==> config.mk <==
export PLATFORM = ihp-sg13g2
export DESIGN_NAME = detector_feedback
export DESIGN_NICKNAME = d
export VERILOG_FILES = /design/src/rtl/car_sim_pkg.sv /design/src/rtl/uart_rx_byte.sv /design/src/rtl/detector_feedback.sv
export SDC_FILE = /design/constraint.sdc
export NUM_CORES = 1
export LEC_CHECK = 0
export ABC_AREA = 0
export BUFFER_PORTS_ARGS = -buffer_cell sg13g2_buf_2
export CAP_MARGIN = 20
export CORE_MARGIN = 18
export CORE_UTILIZATION = 55
export DETAILED_ROUTE_END_ITERATION = 12
export PLACE_DENSITY = 0.82
export SLEW_MARGIN = 20
export SYNTH_ARGS = -nofsm -noshare
export SYNTH_HDL_FRONTEND = slang
export SYNTH_HIERARCHICAL = 1
export SYNTH_SLANG_ARGS = --single-unit
==> constraint.sdc <==
create_clock -name clk -period 1.85 [get_ports clk]
set_clock_uncertainty 0.2 [all_clocks]
set_input_delay 0.185 -clock clk [delete_from_list [all_inputs] [get_ports clk]]
set_output_delay 0.185 -clock clk [all_outputs]
set_load 0.05 [all_outputs]
==> src/rtl/car_sim_pkg.sv <==
// car_sim_pkg: definitions shared by the car simulator link logic.
//   rx_state_e     : UART receive FSM states (IDLE, START, DATA, STOP)
//   DET_SYNC       : value required in the upper nibble of every detector byte
//   DET_FRONT..    : bit position of each detector flag in the byte
package car_sim_pkg;

  typedef enum logic [1:0] {
    IDLE  = 2'd0,
    START = 2'd1,
    DATA  = 2'd2,
    STOP  = 2'd3
  } rx_state_e;

  localparam logic [3:0] DET_SYNC = 4'b1010;

  localparam int DET_FRONT = 0;
  localparam int DET_LEFT  = 1;
  localparam int DET_RIGHT = 2;
  localparam int DET_BACK  = 3;

endpackage

==> src/rtl/uart_rx_byte.sv <==
// uart_rx_byte: 8N1 LSB-first UART byte receiver.
//   clk        in   system clock
//   rst_n      in   asynchronous active-low reset
//   rx         in   raw UART line (idle high, asynchronous to clk)
//   rx_byte    out  last assembled byte (shift register contents)
//   byte_done  out  high during the cycle whose clock edge takes the stop sample
//   stop_ok    out  value of the stop bit being sampled (valid with byte_done)
// rx is double-flopped into rx_s; every bit is sampled at its nominal midpoint.
module uart_rx_byte
  import car_sim_pkg::*;
#(
  parameter int CLKS_PER_BIT = 10417
) (
  input  logic       clk,
  input  logic       rst_n,
  input  logic       rx,
  output logic [7:0] rx_byte,
  output logic       byte_done,
  output logic       stop_ok
);

  localparam int TW = (CLKS_PER_BIT > 1) ? $clog2(CLKS_PER_BIT) : 1;
  localparam logic [TW-1:0] HALF_M1 = TW'(CLKS_PER_BIT / 2 - 1);
  localparam logic [TW-1:0] FULL_M1 = TW'(CLKS_PER_BIT - 1);

  logic          rx_meta_reg;
  logic          rx_s_reg;
  logic          rx_prev_reg;
  rx_state_e     state_reg;
  logic [TW-1:0] timer_reg;
  logic [2:0]    idx_reg;
  logic [7:0]    shift_reg;

  always_ff @(posedge clk or negedge rst_n) begin
    if (!rst_n) begin
      rx_meta_reg <= 1'b1;
      rx_s_reg    <= 1'b1;
      rx_prev_reg <= 1'b1;
      state_reg   <= IDLE;
      timer_reg   <= '0;
      idx_reg     <= '0;
      shift_reg   <= '0;
    end else begin
      rx_meta_reg <= rx;
      rx_s_reg    <= rx_meta_reg;
      rx_prev_reg <= rx_s_reg;
      case (state_reg)
        IDLE: begin
          // Only IDLE hunts for start bits; edges inside a frame are data.
          if (rx_prev_reg && !rx_s_reg) begin
            state_reg <= START;
            timer_reg <= '0;
          end
        end
        START: begin
          if (timer_reg == HALF_M1) begin
            timer_reg <= '0;
            idx_reg   <= '0;
            // Line already high again at mid start bit: a glitch, not a frame.
            state_reg <= rx_s_reg ? IDLE : DATA;
          end else begin
            timer_reg <= timer_reg + 1'b1;
          end
        end
        DATA: begin
          if (timer_reg == FULL_M1) begin
            timer_reg          <= '0;
            shift_reg[idx_reg] <= rx_s_reg;
            idx_reg            <= idx_reg + 1'b1;
            if (idx_reg == 3'd7) state_reg <= STOP;
          end else begin
            timer_reg <= timer_reg + 1'b1;
          end
        end
        STOP: begin
          // Leave at the stop midpoint so a start bit right after it is seen.
          if (timer_reg == FULL_M1) begin
            timer_reg <= '0;
            state_reg <= IDLE;
          end else begin
            timer_reg <= timer_reg + 1'b1;
          end
        end
        default: state_reg <= IDLE;
      endcase
    end
  end

  // Decoded from registered state so the consumer can register its result
  // on the very edge that takes the stop sample.
  assign byte_done = (state_reg == STOP) && (timer_reg == FULL_M1);
  assign stop_ok   = rx_s_reg;
  assign rx_byte   = shift_reg;

endmodule

==> src/rtl/detector_feedback.sv <==
// detector_feedback: receives detector frames from the simulator UART link.
//   clk              in   system clock
//   rst_n            in   asynchronous active-low reset
//   rx               in   UART line from the simulator (idle high)
//   front/left/right/back_detector  out  1 = obstacle (forced 1 while stale)
//   frame_valid      out  one-cycle pulse when a good frame updates detectors
//   frame_error      out  one-cycle pulse when a frame is dropped
//   link_stale       out  1 while no valid frame within TIMEOUT_CYCLES
module detector_feedback
  import car_sim_pkg::*;
#(
  parameter int CLKS_PER_BIT   = 10417,
  parameter int TIMEOUT_CYCLES = 10_000_000
) (
  input  logic clk,
  input  logic rst_n,
  input  logic rx,
  output logic front_detector,
  output logic left_detector,
  output logic right_detector,
  output logic back_detector,
  output logic frame_valid,
  output logic frame_error,
  output logic link_stale
);

  localparam int CW = $clog2(TIMEOUT_CYCLES + 1);
  localparam logic [CW-1:0] TIMEOUT_M1 = CW'(TIMEOUT_CYCLES - 1);

  logic [7:0]    rx_byte;
  logic          byte_done;
  logic          stop_ok;
  logic          frame_good;
  logic          frame_bad;
  logic [3:0]    det_reg;
  logic [3:0]    det_out;
  logic          frame_valid_reg;
  logic          frame_error_reg;
  logic          link_stale_reg;
  logic [CW-1:0] stale_cnt_reg;

  uart_rx_byte #(
    .CLKS_PER_BIT(CLKS_PER_BIT)
  ) u_rx (
    .clk      (clk),
    .rst_n    (rst_n),
    .rx       (rx),
    .rx_byte  (rx_byte),
    .byte_done(byte_done),
    .stop_ok  (stop_ok)
  );

  assign frame_good = byte_done && stop_ok && (rx_byte[7:4] == DET_SYNC);
  assign frame_bad  = byte_done && !frame_good;

  always_ff @(posedge clk or negedge rst_n) begin
    if (!rst_n) begin
      det_reg         <= 4'b1111;
      frame_valid_reg <= 1'b0;
      frame_error_reg <= 1'b0;
      link_stale_reg  <= 1'b1;
      stale_cnt_reg   <= '0;
    end else begin
      frame_valid_reg <= frame_good;
      frame_error_reg <= frame_bad;
      if (frame_good) det_reg <= rx_byte[3:0];
      // A valid frame takes priority over a coincident timeout.
      if (frame_good) begin
        stale_cnt_reg  <= '0;
        link_stale_reg <= 1'b0;
      end else if (stale_cnt_reg != TIMEOUT_M1) begin
        stale_cnt_reg <= stale_cnt_reg + 1'b1;
      end else begin
        link_stale_reg <= 1'b1;
      end
    end
  end

  // Stale link reads as "blocked everywhere" so motion logic stops.
  for (genvar gi = 0; gi < 4; gi++) begin : g_det
    assign det_out[gi] = det_reg[gi] | link_stale_reg;
  end

  assign front_detector = det_out[DET_FRONT];
  assign left_detector  = det_out[DET_LEFT];
  assign right_detector = det_out[DET_RIGHT];
  assign back_detector  = det_out[DET_BACK];
  assign frame_valid    = frame_valid_reg;
  assign frame_error    = frame_error_reg;
  assign link_stale     = link_stale_reg;

endmodule

Word-level counts from Yosys, hierarchy flattened
Cells that the tools add are included.

storage, ports and cells
  flip-flop bits (word level) = 61
  bits in latches = 0
  RAM bits = 0
  ROM bits = 0
  input bits = 3
  output and inout bits = 7
  memories kept = 0

operators by class
  add/sub/neg operators = 3
  $mul = 0
  divide/modulo/power cells = 0
  order comparisons = 2
  eq/ne operators = 14
  shifts and indexed selects = 0
  multiplexer cells = 21
  bitwise operators = 4
  reductions and logical operators = 15

operators by type and width
  cell                   number
  $mux 24                2
  $mux 14                3
  $pmux 14 s3            1
  $add 24x1->24 const B  1
  $ne 24x24->1 const B   1
  $add 14x1->14 const B  1
  $eq 14x13->1 const B   1
  $eq 14x14->1 const B   1
  $mux 2                 6
  $ne 2x1->1 const B     5
  $bwmux 8               1
  $pmux 2 s4             1
  $logic_and 1x1->1      6
  $mux 3                 2
  $pmux 3 s2             1
  $reduce_and 5->1       1
  $eq 2x2->1 const B     2
  $eq 4x4->1 const B     1
  $lt 3x4->1 const B     1
  $or 1x1->1             4
  $reduce_bool 2->1      2
  $add 3x1->3 const B    1
  $demux 1 s3            1
  $eq 3x3->1 const B     1
  other kinds (9)        12

Logic depth before layout (Yosys ltp)
Gate-level depths: netlist (run 1).

  depth in word-level cells = 6
  depth in mapped cells = 10
  mapped depth without buffers = 8

Cells and area by module
The synthesis (run 1) kept the hierarchy.

modules (own cells, without submodules)
  module             instances  cells an instance  area each (um^2)  sequential area each (um^2)
  detector_feedback  1          174                2,923.0           1,518.7
  uart_rx_byte       1          156                2,766.9           1,469.7

Least setup slack after synthesis (run 1)
No wires, ideal clock.

  kind = register to register
  start point = register u_rx.timer_reg[0]
  end point = register stale_cnt_reg[10]
  library setup time = 124 ps
  arrival time = 1,448 ps
  required time = 1,526 ps
  setup slack = 78 ps
  cell stages (with the launch flop) = 11
  cell sequence = dfrbpq_1 > nor3_2 > nand4_1 > or2_1 > buf_4 > nor2_1 > and2_1 > and3_1 > buf_1 > buf_1 > nor2_1

between the ends
  cells in the longest elaborated chain, start to end = 5
  elaborated cells between the ends (all ways) = 6
  classes of those cells = eq/ne (1); mux (1); reduce/logical (4)

RTL lines
  element                                              RTL line                 source
  start: declaration                                   uart_rx_byte.sv:30       logic [TW-1:0] timer_reg;
  start signal: assignment                             uart_rx_byte.sv:62       timer_reg <= timer_reg + 1'b1;
  start signal: assignment                             uart_rx_byte.sv:72       timer_reg <= timer_reg + 1'b1;
  start signal: assignment                             uart_rx_byte.sv:81       timer_reg <= timer_reg + 1'b1;
  $eq 14x14->1 *                                       uart_rx_byte.sv:91       assign byte_done = (state_reg == STOP) && (timer_reg == FULL_M1);
  $logic_and 1x1->1 *                                  uart_rx_byte.sv:91
  net byte_done                                        detector_feedback.sv:31  logic byte_done;
  $logic_and 1x1->1 * (2 in a row)                     detector_feedback.sv:53  assign frame_good = byte_done && stop_ok && (rx_byte[7:4] == DET_SYNC);
  $mux 24 / $reduce_bool 2->1 (equally long branches)  --
  end signal: assignment                               detector_feedback.sv:72  stale_cnt_reg <= stale_cnt_reg + 1'b1;
  end: declaration                                     detector_feedback.sv:40  logic [CW-1:0] stale_cnt_reg;

Mark *: on every way through the listed nets, which the timed path passes. The rest lies on a longest branch.
A chain may end at the register's enable or synchronous reset.

Final worst setup path (run 1)
  start point = register u_rx.timer_reg[4]
  end point = register det_reg[2]

between the ends
  cells in the longest elaborated chain, start to end = 4

RTL lines
  element                         RTL line                 source
  $eq 14x14->1                    uart_rx_byte.sv:91
  $logic_and 1x1->1               uart_rx_byte.sv:91
  net byte_done                   detector_feedback.sv:31
  $logic_and 1x1->1 (2 in a row)  detector_feedback.sv:53
  end signal: assignment          detector_feedback.sv:66  if (frame_good) det_reg <= rx_byte[3:0];
  end: declaration                detector_feedback.sv:35  logic [3:0] det_reg;

The timed path passes the listed nets, and every way through them passes these cells.

==> results of run 1 <==
report_power, final:
group | switching, mW | internal (mW)
Clock | 0.370 | 0.655
Combinational | 0.0964 | 0.0690
Sequential | 0.0471 | 1.85
Total | 0.513 | 2.58
area by class of cell:
type / instances / area, µm²
Clock inverter: 3 / 16.3
Multi-Input combinational cell: 247 / 2550
Inverter: 12 / 65.3
Timing Repair Buffer: 44 / 374
Sequential cell: 61 / 2990
Fill cell: 494 / 3570
Clock buffer: 17 / 392
how the worst max path moves through the flow:
stage	cells after the start	from	endpoint	slack [ps]
after floorplan	10	u_rx/timer_reg[0]	stale_cnt_reg[10]	80
after global placement	9	u_rx/state_reg[1]	stale_cnt_reg[17]	150
after detailed placement	9	u_rx/state_reg[1]	stale_cnt_reg[21]	60
after CTS	9	u_rx/state_reg[1]	det_reg[0]	50
after global routing	9	u_rx/timer_reg[4]	stale_cnt_reg[13]	4
final	9	u_rx/timer_reg[4]	det_reg[2]	140
timing repair:
item | 4_1_cts | 5_1_grt
setup buffers | 0 | 3
hold buffers | 3 | 0
endpoints found under the hold margin | 6 | 0
endpoints found under the setup margin | 0 | 18
gates resized for setup | 0 | 3
synth_stat cells (all sizes together):
master  instances
nor4           17
or4             1
nand2          26
a21oi          14
a22oi           1
buf            10
xor2            5
mux2           16
o21ai          20
a21o            3
and2           16
nand4          19
xnor2          16
or3             2
nand3b          3
and3            5
dfrbpq         61
or2             3
nand2b          4
nor3           11
nor2           39
inv            12
nand3          20
nor2b           6
routing by layer:
layer | vias to the layer above | wire length [µm] | GRT usage [%]
Metal5 | - | 0 | 0
Metal4 | 0 | 311 | 0.0489
Metal3 | 74 | 3970 | 10.5
Metal2 | 1153 | 4910 | 18.8
Metal1 | 1316 | - | -
worst reg2reg max path, stage by stage (launching register included):
cell      delay, ps
dfrbpq_1        210
nor2b_1         140
nand4_1         170
or2_1           170
nor2_1           80
and2_1          120
nand3_1         120
buf_2           150
buf_2           120
o21ai_1         100
kinds of logic after synthesis:
group	Yosys count	share of synthesized area, %
simple gates	172	28.0
flops	61	52.5
compound gates	38	6.28
buf+inv	22	2.68
xor+xnor	21	5.36
mux	16	5.13
==> run metrics, run 1 <==
die footprint=19000 µm²; count of cells along the worst hold path=0; setup slack, reg-to-reg=140 ps; Slew headroom=85.8%; top cell type's share of synthesized area=52.5%; Num Clock Sinks=61; wire length of the first global-routing pass=15300 µm; die extent in x=138 µm; pins over their fanout limit=1; end point of the worst hold path=u_rx/rx_prev_reg; starting density of the core=57.2%; number of maximum-capacitance constraint violations=0; ratio of total power to cell area=484 nW/µm²; #FFs+latches synth=61; Pleak=257 nW; number of vias per cell after detailed routing=6.62; Critical Path Sink Type=flop; largest fanout on the critical path=7; clock root buffer=buf_4; CTS buffer count=17; floorplan row count=26; cell occurring most often along the worst timing path=buf_2; most frequent standard cell in the layout excluding fill and tap cells=dfrbpq_1; remaining number of nets flagged by the antenna check after routing=0; clock latency at the later pin of the worst-skew pair=330 ps; Least-Margin Pin Slew=357 ps; CTS tree=done; HP Class=reg2reg; count of final setup violators=0; final slew viol count=0; final worst slack=140 ps; CTS max path bufs=2; dpl cells=358; Setup Slack @ Placement=62.0 ps; r2r worst-path depth=9; fraction of final layout cells with drive strength greater than 1=10.9%; initial antenna violation count=0; area of all placed cells without fillers=6380 µm²; unrepaired setup endpoints after global routing=no; final sum of negative setup slack=0 ps; growth of design area from synthesis to finish=12.2%; average cell area after synthesis=17.2 µm²; Cell Chain, Critical Path=nor2b_1 > nand4_1 > or2_1 > nor2_1 > and2_1 > nand3_1 > buf_2 > buf_2 > o21ai_1; failing checks=max-fanout violations; cell area after placement=5900 µm²; clock transition time at the flip-flop clock pins of the worst setup and hold paths=30 ps; Final #Nets=386; overall fraction of global-route tracks in use=7.07%; Synthesized Nets=333; grt ovf=0; inserted tap cell count=0; average wire per cell in the routed design=23.9 µm; run status=finished with violations; Worst EP arrival=1700 ps; cell types occupying the most area after synthesis=dfrbpq_1 53%, mux2_1 4.8%, nor2_1 4.7%; Tcrit/Tclk final=92.4%; crit-path leading delay family=simple AND/OR/NAND/NOR gates; worst-case hold slack=43.3 ps; startpoint class of the critical path=flop; wirelength, routed=9190 µm; classification of the worst setup path=reg2reg; CTS H-Tree Depth=4; gate count of the mapped netlist=330; peak supply drop=9.26 mV; largest net degree at the start of global routing=17; count of routing violations after the opening detailed-route iteration=254; post-route total power=3.09 mW; top-level port count=10; min cycle time layout=1710 ps; achievable frequency=585 MHz; sequential share of the synthesized area=52.5%; via count=2543; Worst Path Buf+Inv=2; final std cells w/o fill=384; HPWL after detailed placement=6790 µm; end of the worst register-to-register path=det_reg[2]; vias in the first global route=2532; placeable core region=9950 µm²; final-report hold violation count=0; antenna diode count=0; 1st-pass router iterations=4; post-synthesis cell type with the largest combined area=dfrbpq_1; Final Util=64.1%; number of warnings printed during yosys synthesis=4; Worst path slowest cell=dfrbpq_1; most used cells in the layout excluding fill and tap cells=61 x dfrbpq_1, 37 x nor2_1, 26 x nand2_1, 26 x buf_1; DRC errors left=0; critical path required time=1840 ps; slowest cell delay on critical path=210 ps; routability cong.=0.464; Cell Area, Synth=5690 µm²; die outline height=138 µm; Largest register FFs=24; count of unique library cells instantiated by Yosys=29; startpoint of the tightest hold check path=u_rx/stop_ok; worst reg2reg path startpoint=u_rx/timer_reg[4]; port buffer count=9
No activity file was read; power rests on OpenSTA's default activity.
==> inputs of run 2 (changes only) <==
--- a/config.mk
+++ b/config.mk
@@ -11,7 +11,7 @@
 export CORE_MARGIN = 18
 export CORE_UTILIZATION = 55
 export DETAILED_ROUTE_END_ITERATION = 12
-export PLACE_DENSITY = 0.82
+export PLACE_DENSITY = 0.79
 export SLEW_MARGIN = 20
 export SYNTH_ARGS = -nofsm -noshare
 export SYNTH_HDL_FRONTEND = slang
==> constraint.sdc (replaced) <==
create_clock -name clk -period 2 [get_ports clk]
set_clock_uncertainty 0.2 [all_clocks]
set_input_delay 0.2 -clock clk [delete_from_list [all_inputs] [get_ports clk]]
set_output_delay 0.2 -clock clk [all_outputs]
set_load 0.05 [all_outputs]
==> run metrics, run 2 (synthesized netlist as in run 1, its figures left out) <==
run status=finished with violations; failing checks=max-fanout violations; worst-case hold slack=40.3 ps (-2.99 ps); ratio of total power to cell area=448 nW/µm² (-7.5%); starting density of the core=57.2% (unchanged); Final #Nets=380 (-1.6%); Pleak=259 nW (+0.76%); Critical Path Sink Type=flop; initial antenna violation count=0 (unchanged); startpoint of the tightest hold check path=u_rx/stop_ok; floorplan row count=26 (unchanged); overall fraction of global-route tracks in use=6.75% (-0.32 points); HP Class=reg2reg; count of final setup violators=0 (unchanged); CTS max path bufs=2 (unchanged); fillers=497 (+0.61%); port buffer count=9 (unchanged); placeable core region=9950 µm² (unchanged); Least-Margin Pin Slew=381 ps (+23.4 ps); final worst slack=128 ps (-11.8 ps); largest fanout on the critical path=8 (+1); cell occurring most often along the worst timing path=buf_1; pins over their fanout limit=1 (unchanged); sum of Metal4 wire segment lengths after detailed routing=466 µm (+50%); Num Clock Sinks=61 (unchanged); Worst EP arrival=1880 ps (+180 ps); Metal2 wire length=4570 µm (-7.0%); most frequent standard cell in the layout excluding fill and tap cells=dfrbpq_1; top-level port count=10 (unchanged); via count=2522 (-0.83%); CTS H-Tree Depth=4 (unchanged); final-report hold violation count=0 (unchanged); min cycle time layout=1870 ps (+162 ps); worst reg2reg path startpoint=u_rx/state_reg[1]; fraction of final layout cells with drive strength greater than 1=10.6% (-0.36 points); wirelength, routed=8790 µm (-4.4%); count of cells along the worst hold path=0 (unchanged); average wire per cell in the routed design=23.2 µm (-2.9%); die outline height=138 µm (unchanged); Worst path slowest cell=dfrbpq_1; Worst Path Buf+Inv=2 (unchanged); Tcrit/Tclk final=93.6% (+1.2 points); slowest cell delay on critical path=230 ps (+20 ps); CTS buffer count=17 (unchanged); HPWL after detailed placement=6420 µm (-5.5%); number of vias per cell after detailed routing=6.67 (+0.75%); clock transition time at the flip-flop clock pins of the worst setup and hold paths=30 ps (about the same); Setup Slack @ Placement=148 ps (+85.5 ps); wire length of the first global-routing pass=14700 µm (-3.5%); largest net degree at the start of global routing=17 (unchanged); r2r worst-path depth=10 (+1); Cell Chain, Critical Path=nor2b_1 > nand4_1 > or2_2 > nor2_1 > and2_1 > nand3_1 > buf_1 > buf_1 > nand3b_1 > o21ai_1; vias in the first global route=2568 (+1.4%); end of the worst register-to-register path=stale_cnt_reg[7]; antenna diode count=0 (unchanged); critical path required time=2000 ps (+160 ps); Metal3 wirelength from detailed routing=3750 µm (-5.4%); startpoint class of the critical path=flop; die extent in x=138 µm (unchanged); Largest register FFs=24 (unchanged); growth of design area from synthesis to finish=11.7%; crit-path leading delay family=simple AND/OR/NAND/NOR gates; final sum of negative setup slack=0 ps (unchanged); 1st-pass router iterations=4 (unchanged); count of routing violations after the opening detailed-route iteration=151 (-41%); CTS tree=done; most used cells in the layout excluding fill and tap cells=61 x dfrbpq_1, 37 x nor2_1, 26 x nand2_1; remaining number of nets flagged by the antenna check after routing=0 (unchanged); end point of the worst hold path=u_rx/rx_prev_reg; achievable frequency=534 MHz (-8.6%); dpl cells=354 (-1.1%); Slew headroom=84.8% (-0.93 points); number of maximum-capacitance constraint violations=0 (unchanged); classification of the worst setup path=reg2reg; highest routed layer=Metal4; setup slack, reg-to-reg=130 ps (about the same); DRC errors left=0 (unchanged); die footprint=19000 µm² (unchanged); final std cells w/o fill=378 (-1.6%); area of all placed cells without fillers=6360 µm² (-0.43%); inserted tap cell count=0 (unchanged); final slew viol count=0 (unchanged); routability cong.=0.453 (-2.4%); peak supply drop=3.11 mV (-66%); clock root buffer=buf_4; grt ovf=0 (unchanged); cell area after placement=5890 µm² (-0.15%); clock latency at the later pin of the worst-skew pair=330 ps (about the same); unrepaired setup endpoints after global routing=no
## run 2: layout make-up
class / instances / area (µm²) / area share (%)
inverters: 12 / 65.3 / 1.03
clock buffers: 17 / 392 / 6.16
multi-input cells: 247 / 2550 / 40.1
clock inverters: 3 / 16.3 / 0.257
repair buffers: 38 / 345 / 5.42
flip-flops and latches: 61 / 2990 / 47.0
## run 2: stage by stage
| stage | power, mW | util (%) |
|---|---|---|
| floorplan | 1.86 | - |
| global placement | 1.90 | 59.2 |
| detailed placement | 1.91 | 59.2 |
| CTS | 2.87 | 63.8 |
| global route | 2.95 | 63.9 |
| finish | 2.85 | 63.9 |
## run 2: timing repair
action | in CTS | in global routing
resized for setup | 0 | 1
setup buffers | 0 | 1
endpoints found under the hold margin | 6 | 0
setup endpoints to repair | 0 | 1
hold buffers | 3 | 0
## run 2: per-layer routing
layer	vias to the layer above	track usage, %
Metal1	1303	-
Metal2	1125	18.1
Metal3	94	9.94
Metal4	0	0.0734
Metal5	-	0
## run 2: how the worst max path moves through the flow
stage	from	to	slack, ps	cells after the start
after floorplan	u_rx/timer_reg[0]	stale_cnt_reg[10]	230	10
after global placement	u_rx/state_reg[1]	stale_cnt_reg[7]	230	10
after detailed placement	u_rx/timer_reg[0]	stale_cnt_reg[7]	150	10
after CTS	u_rx/state_reg[1]	stale_cnt_reg[7]	140	10
after global routing	u_rx/state_reg[1]	stale_cnt_reg[7]	7	10
final	u_rx/state_reg[1]	stale_cnt_reg[7]	130	10
## run 2: power by group
group          internal [mW]  switching, mW
sequential              1.71         0.0507
clock                  0.605          0.344
combinational         0.0610         0.0719
==> inputs of run 3 (changes only) <==
--- a/config.mk
+++ b/config.mk
@@ -5,7 +5,7 @@
 export SDC_FILE = /design/constraint.sdc
 export NUM_CORES = 1
 export LEC_CHECK = 0
-export ABC_AREA = 0
+export ABC_AREA = 1
 export BUFFER_PORTS_ARGS = -buffer_cell sg13g2_buf_2
 export CAP_MARGIN = 20
 export CORE_MARGIN = 18
==> run metrics, run 3 <==
Worst EP arrival=1740 ps (-140 ps); most frequent standard cell in the layout excluding fill and tap cells=nand2_1; HP Class=reg2reg; CTS max path bufs=2 (unchanged); Num Clock Sinks=61 (unchanged); largest net degree at the start of global routing=17 (unchanged); top cell type's share of synthesized area=54.8% (+2.3 points); HPWL after detailed placement=6130 µm (-4.6%); number of vias per cell after detailed routing=6.01 (-9.9%); clock transition time at the flip-flop clock pins of the worst setup and hold paths=30 ps (about the same); final-report hold violation count=0 (unchanged); placeable core region=9720 µm² (-2.4%); area of all placed cells without fillers=6070 µm² (-4.5%); vias in the first global route=2347 (-8.6%); fraction of final layout cells with drive strength greater than 1=11.4% (+0.80 points); cell types occupying the most area after synthesis=dfrbpq_1 55%, nand2_1 8.7%, nor2_1 7.2%; initial antenna violation count=0 (unchanged); antenna diode count=0 (unchanged); dpl cells=381 (+7.6%); Final #Nets=406 (+6.8%); overall fraction of global-route tracks in use=6.83% (+0.075 points); cell area after placement=5610 µm² (-4.8%); min cycle time layout=1730 ps (-146 ps); gate count of the mapped netlist=359 (+8.8%); average wire per cell in the routed design=20.0 µm (-14%); clock latency at the later pin of the worst-skew pair=340 ps (about the same); CTS buffer count=17 (unchanged); #FFs+latches synth=61 (unchanged); floorplan row count=26 (unchanged); Primary FF master, synth=dfrbpq_1; count of final setup violators=0 (unchanged); via count=2429 (-3.7%); Critical Path Sink Type=flop; post-synthesis cell type with the largest combined area=dfrbpq_1; wire length of the first global-routing pass=13700 µm (-7.0%); critical path required time=2010 ps (about the same); sequential share of the synthesized area=54.8% (+2.3 points); final sum of negative setup slack=0 ps (unchanged); count of routing violations after the opening detailed-route iteration=275 (+82%); peak supply drop=4.13 mV (+33%); starting density of the core=56.1% (-1.1 points); unrepaired setup endpoints after global routing=no; final slew viol count=0 (unchanged); die extent in x=136 µm (-1.6%); ratio of total power to cell area=498 nW/µm² (+11%); count of unique library cells instantiated by Yosys=27 (-6.9%); wirelength, routed=8080 µm (-8.0%); CTS H-Tree Depth=4 (unchanged); Worst path slowest cell=dfrbpq_1; Pleak=256 nW (-1.2%); buffer count from post-CTS setup fixing=0 (unchanged); number of warnings printed during yosys synthesis=4 (unchanged); growth of design area from synthesis to finish=11.4%; failing checks=max-fanout violations; top-level port count=10 (unchanged); achievable frequency=580 MHz (+8.5%); die outline height=136 µm (-1.6%); CTS tree=done; remaining number of nets flagged by the antenna check after routing=0 (unchanged); Least-Margin Pin Slew=354 ps (-26.3 ps); routability cong.=0.444 (-2.1%); DRC errors left=0 (unchanged); slowest cell delay on critical path=200 ps (-30 ps); average cell area after synthesis=15.2 µm² (-12%); port buffer count=9 (unchanged); Tcrit/Tclk final=86.3% (-7.3 points); startpoint class of the critical path=flop; worst-case hold slack=29.0 ps (-11.3 ps); Cell Chain, Critical Path=nor2_1 > nand3b_1 > nor2_1 > nand2_1 > nor3_2 > and4_1 > nand2_1 > buf_1 > buf_1 > o21ai_1 > o21ai_1; grt ovf=0 (unchanged); most used cells in the layout excluding fill and tap cells=65 x nand2_1, 61 x dfrbpq_1, 54 x nor2_1; run status=finished with violations; pins over their fanout limit=1 (unchanged); most instantiated library cell after synthesis=nand2_1; Cell Area, Synth=5450 µm² (-4.2%); number of maximum-capacitance constraint violations=0 (unchanged); final std cells w/o fill=404 (+6.9%); inserted tap cell count=0 (unchanged); largest fanout on the critical path=8 (unchanged); die footprint=18400 µm² (-3.1%); Largest register FFs=24 (unchanged); clock root buffer=buf_4; 1st-pass router iterations=4 (unchanged); Synthesized Nets=362 (+8.7%); leading post-synthesis cells by instance count=65 x nand2_1, 61 x dfrbpq_1, 54 x nor2_1; Slew headroom=85.9% (+1.0 points); classification of the worst setup path=reg2reg
==> run 3: cell types whose count changed in the layout (fill, tap and decap cells not counted), moves of 11 or more <==
cell     before  now
nand2_1      26   65
nand4_1      19    7
nor4_1       16    5
inv_1        15   43
mux2_1       15    0
nor2_1       37   54
xnor2_1      16    3
==> run 3: worst paths after layout <==
check	to	slack, ps	cells past startpoint	start
setup / recovery	stale_cnt_reg[5]	270	11	u_rx/timer_reg[0]
max in group asynchronous	stale_cnt_reg[4]	800	4	rst_n
min in group asynchronous	u_rx/rx_meta_reg	270	2	rst_n
hold / removal	u_rx/rx_prev_reg	30	0	u_rx/stop_ok
setup reg to reg	stale_cnt_reg[5]	270	11	u_rx/timer_reg[0]
hold reg to reg	u_rx/rx_prev_reg	30	0	u_rx/stop_ok
==> run 3: where the power goes <==
part           internal (mW)  switching, mW
Sequential              1.74         0.0381
Clock                  0.606          0.334
Combinational          0.101          0.205
Total                   2.45          0.578
==> run 3: worst max-delay path: cells and delay by family, from the launching register on <==
kind | cells | cell delay (ps)
and+or+nand+nor | 7 | 750
buffers and inverters | 2 | 300
DFF | 1 | 200
AOI/OAI and AO/OA | 2 | 120
==> run 3: cells by family after synthesis <==
group           Yosys count  synth area share, %
xor+xnor                  3                0.799
compound gates           43                 7.22
flops                    61                 54.8
buf+inv                  49                 5.59
simple gates            203                 31.6
==> run 3: repair_timing <==
action | in CTS | in global routing
gates resized for setup | 0 | 1
endpoints found under the hold margin | 5 | 0
hold buffers | 3 | 0
setup endpoints to repair | 0 | 6
==> run 3: final cells by class <==
class | instances | area (µm²)
Timing Repair Buffer | 30 | 261
Clock inverter | 3 | 16.3
Clock buffer | 17 | 392
Inverter | 44 | 250
Multi-Input combinational cell | 249 | 2170
Sequential cell | 61 | 2990
Fill cell | 511 | 3640
==> run 3: stage by stage <==
step	power, mW	setup slack, ps	util (%)
floorplan	2.01	428	-
global placement	2.08	322	57.7
detailed placement	2.09	209	57.7
CTS	3.04	197	62.4
global route	3.16	70.8	62.5
finish	3.03	274	62.5
==> run 3: per-layer routing <==
metal | vias to the layer above | share of wire, % | global-route usage [%] | wire (µm)
Metal5 | - | 0 | 0 | 0
Metal4 | 0 | 4.0 | 0.0519 | 322
Metal3 | 66 | 39 | 9.21 | 3120
Metal2 | 1059 | 57 | 19.3 | 4640
Metal1 | 1304 | - | - | -
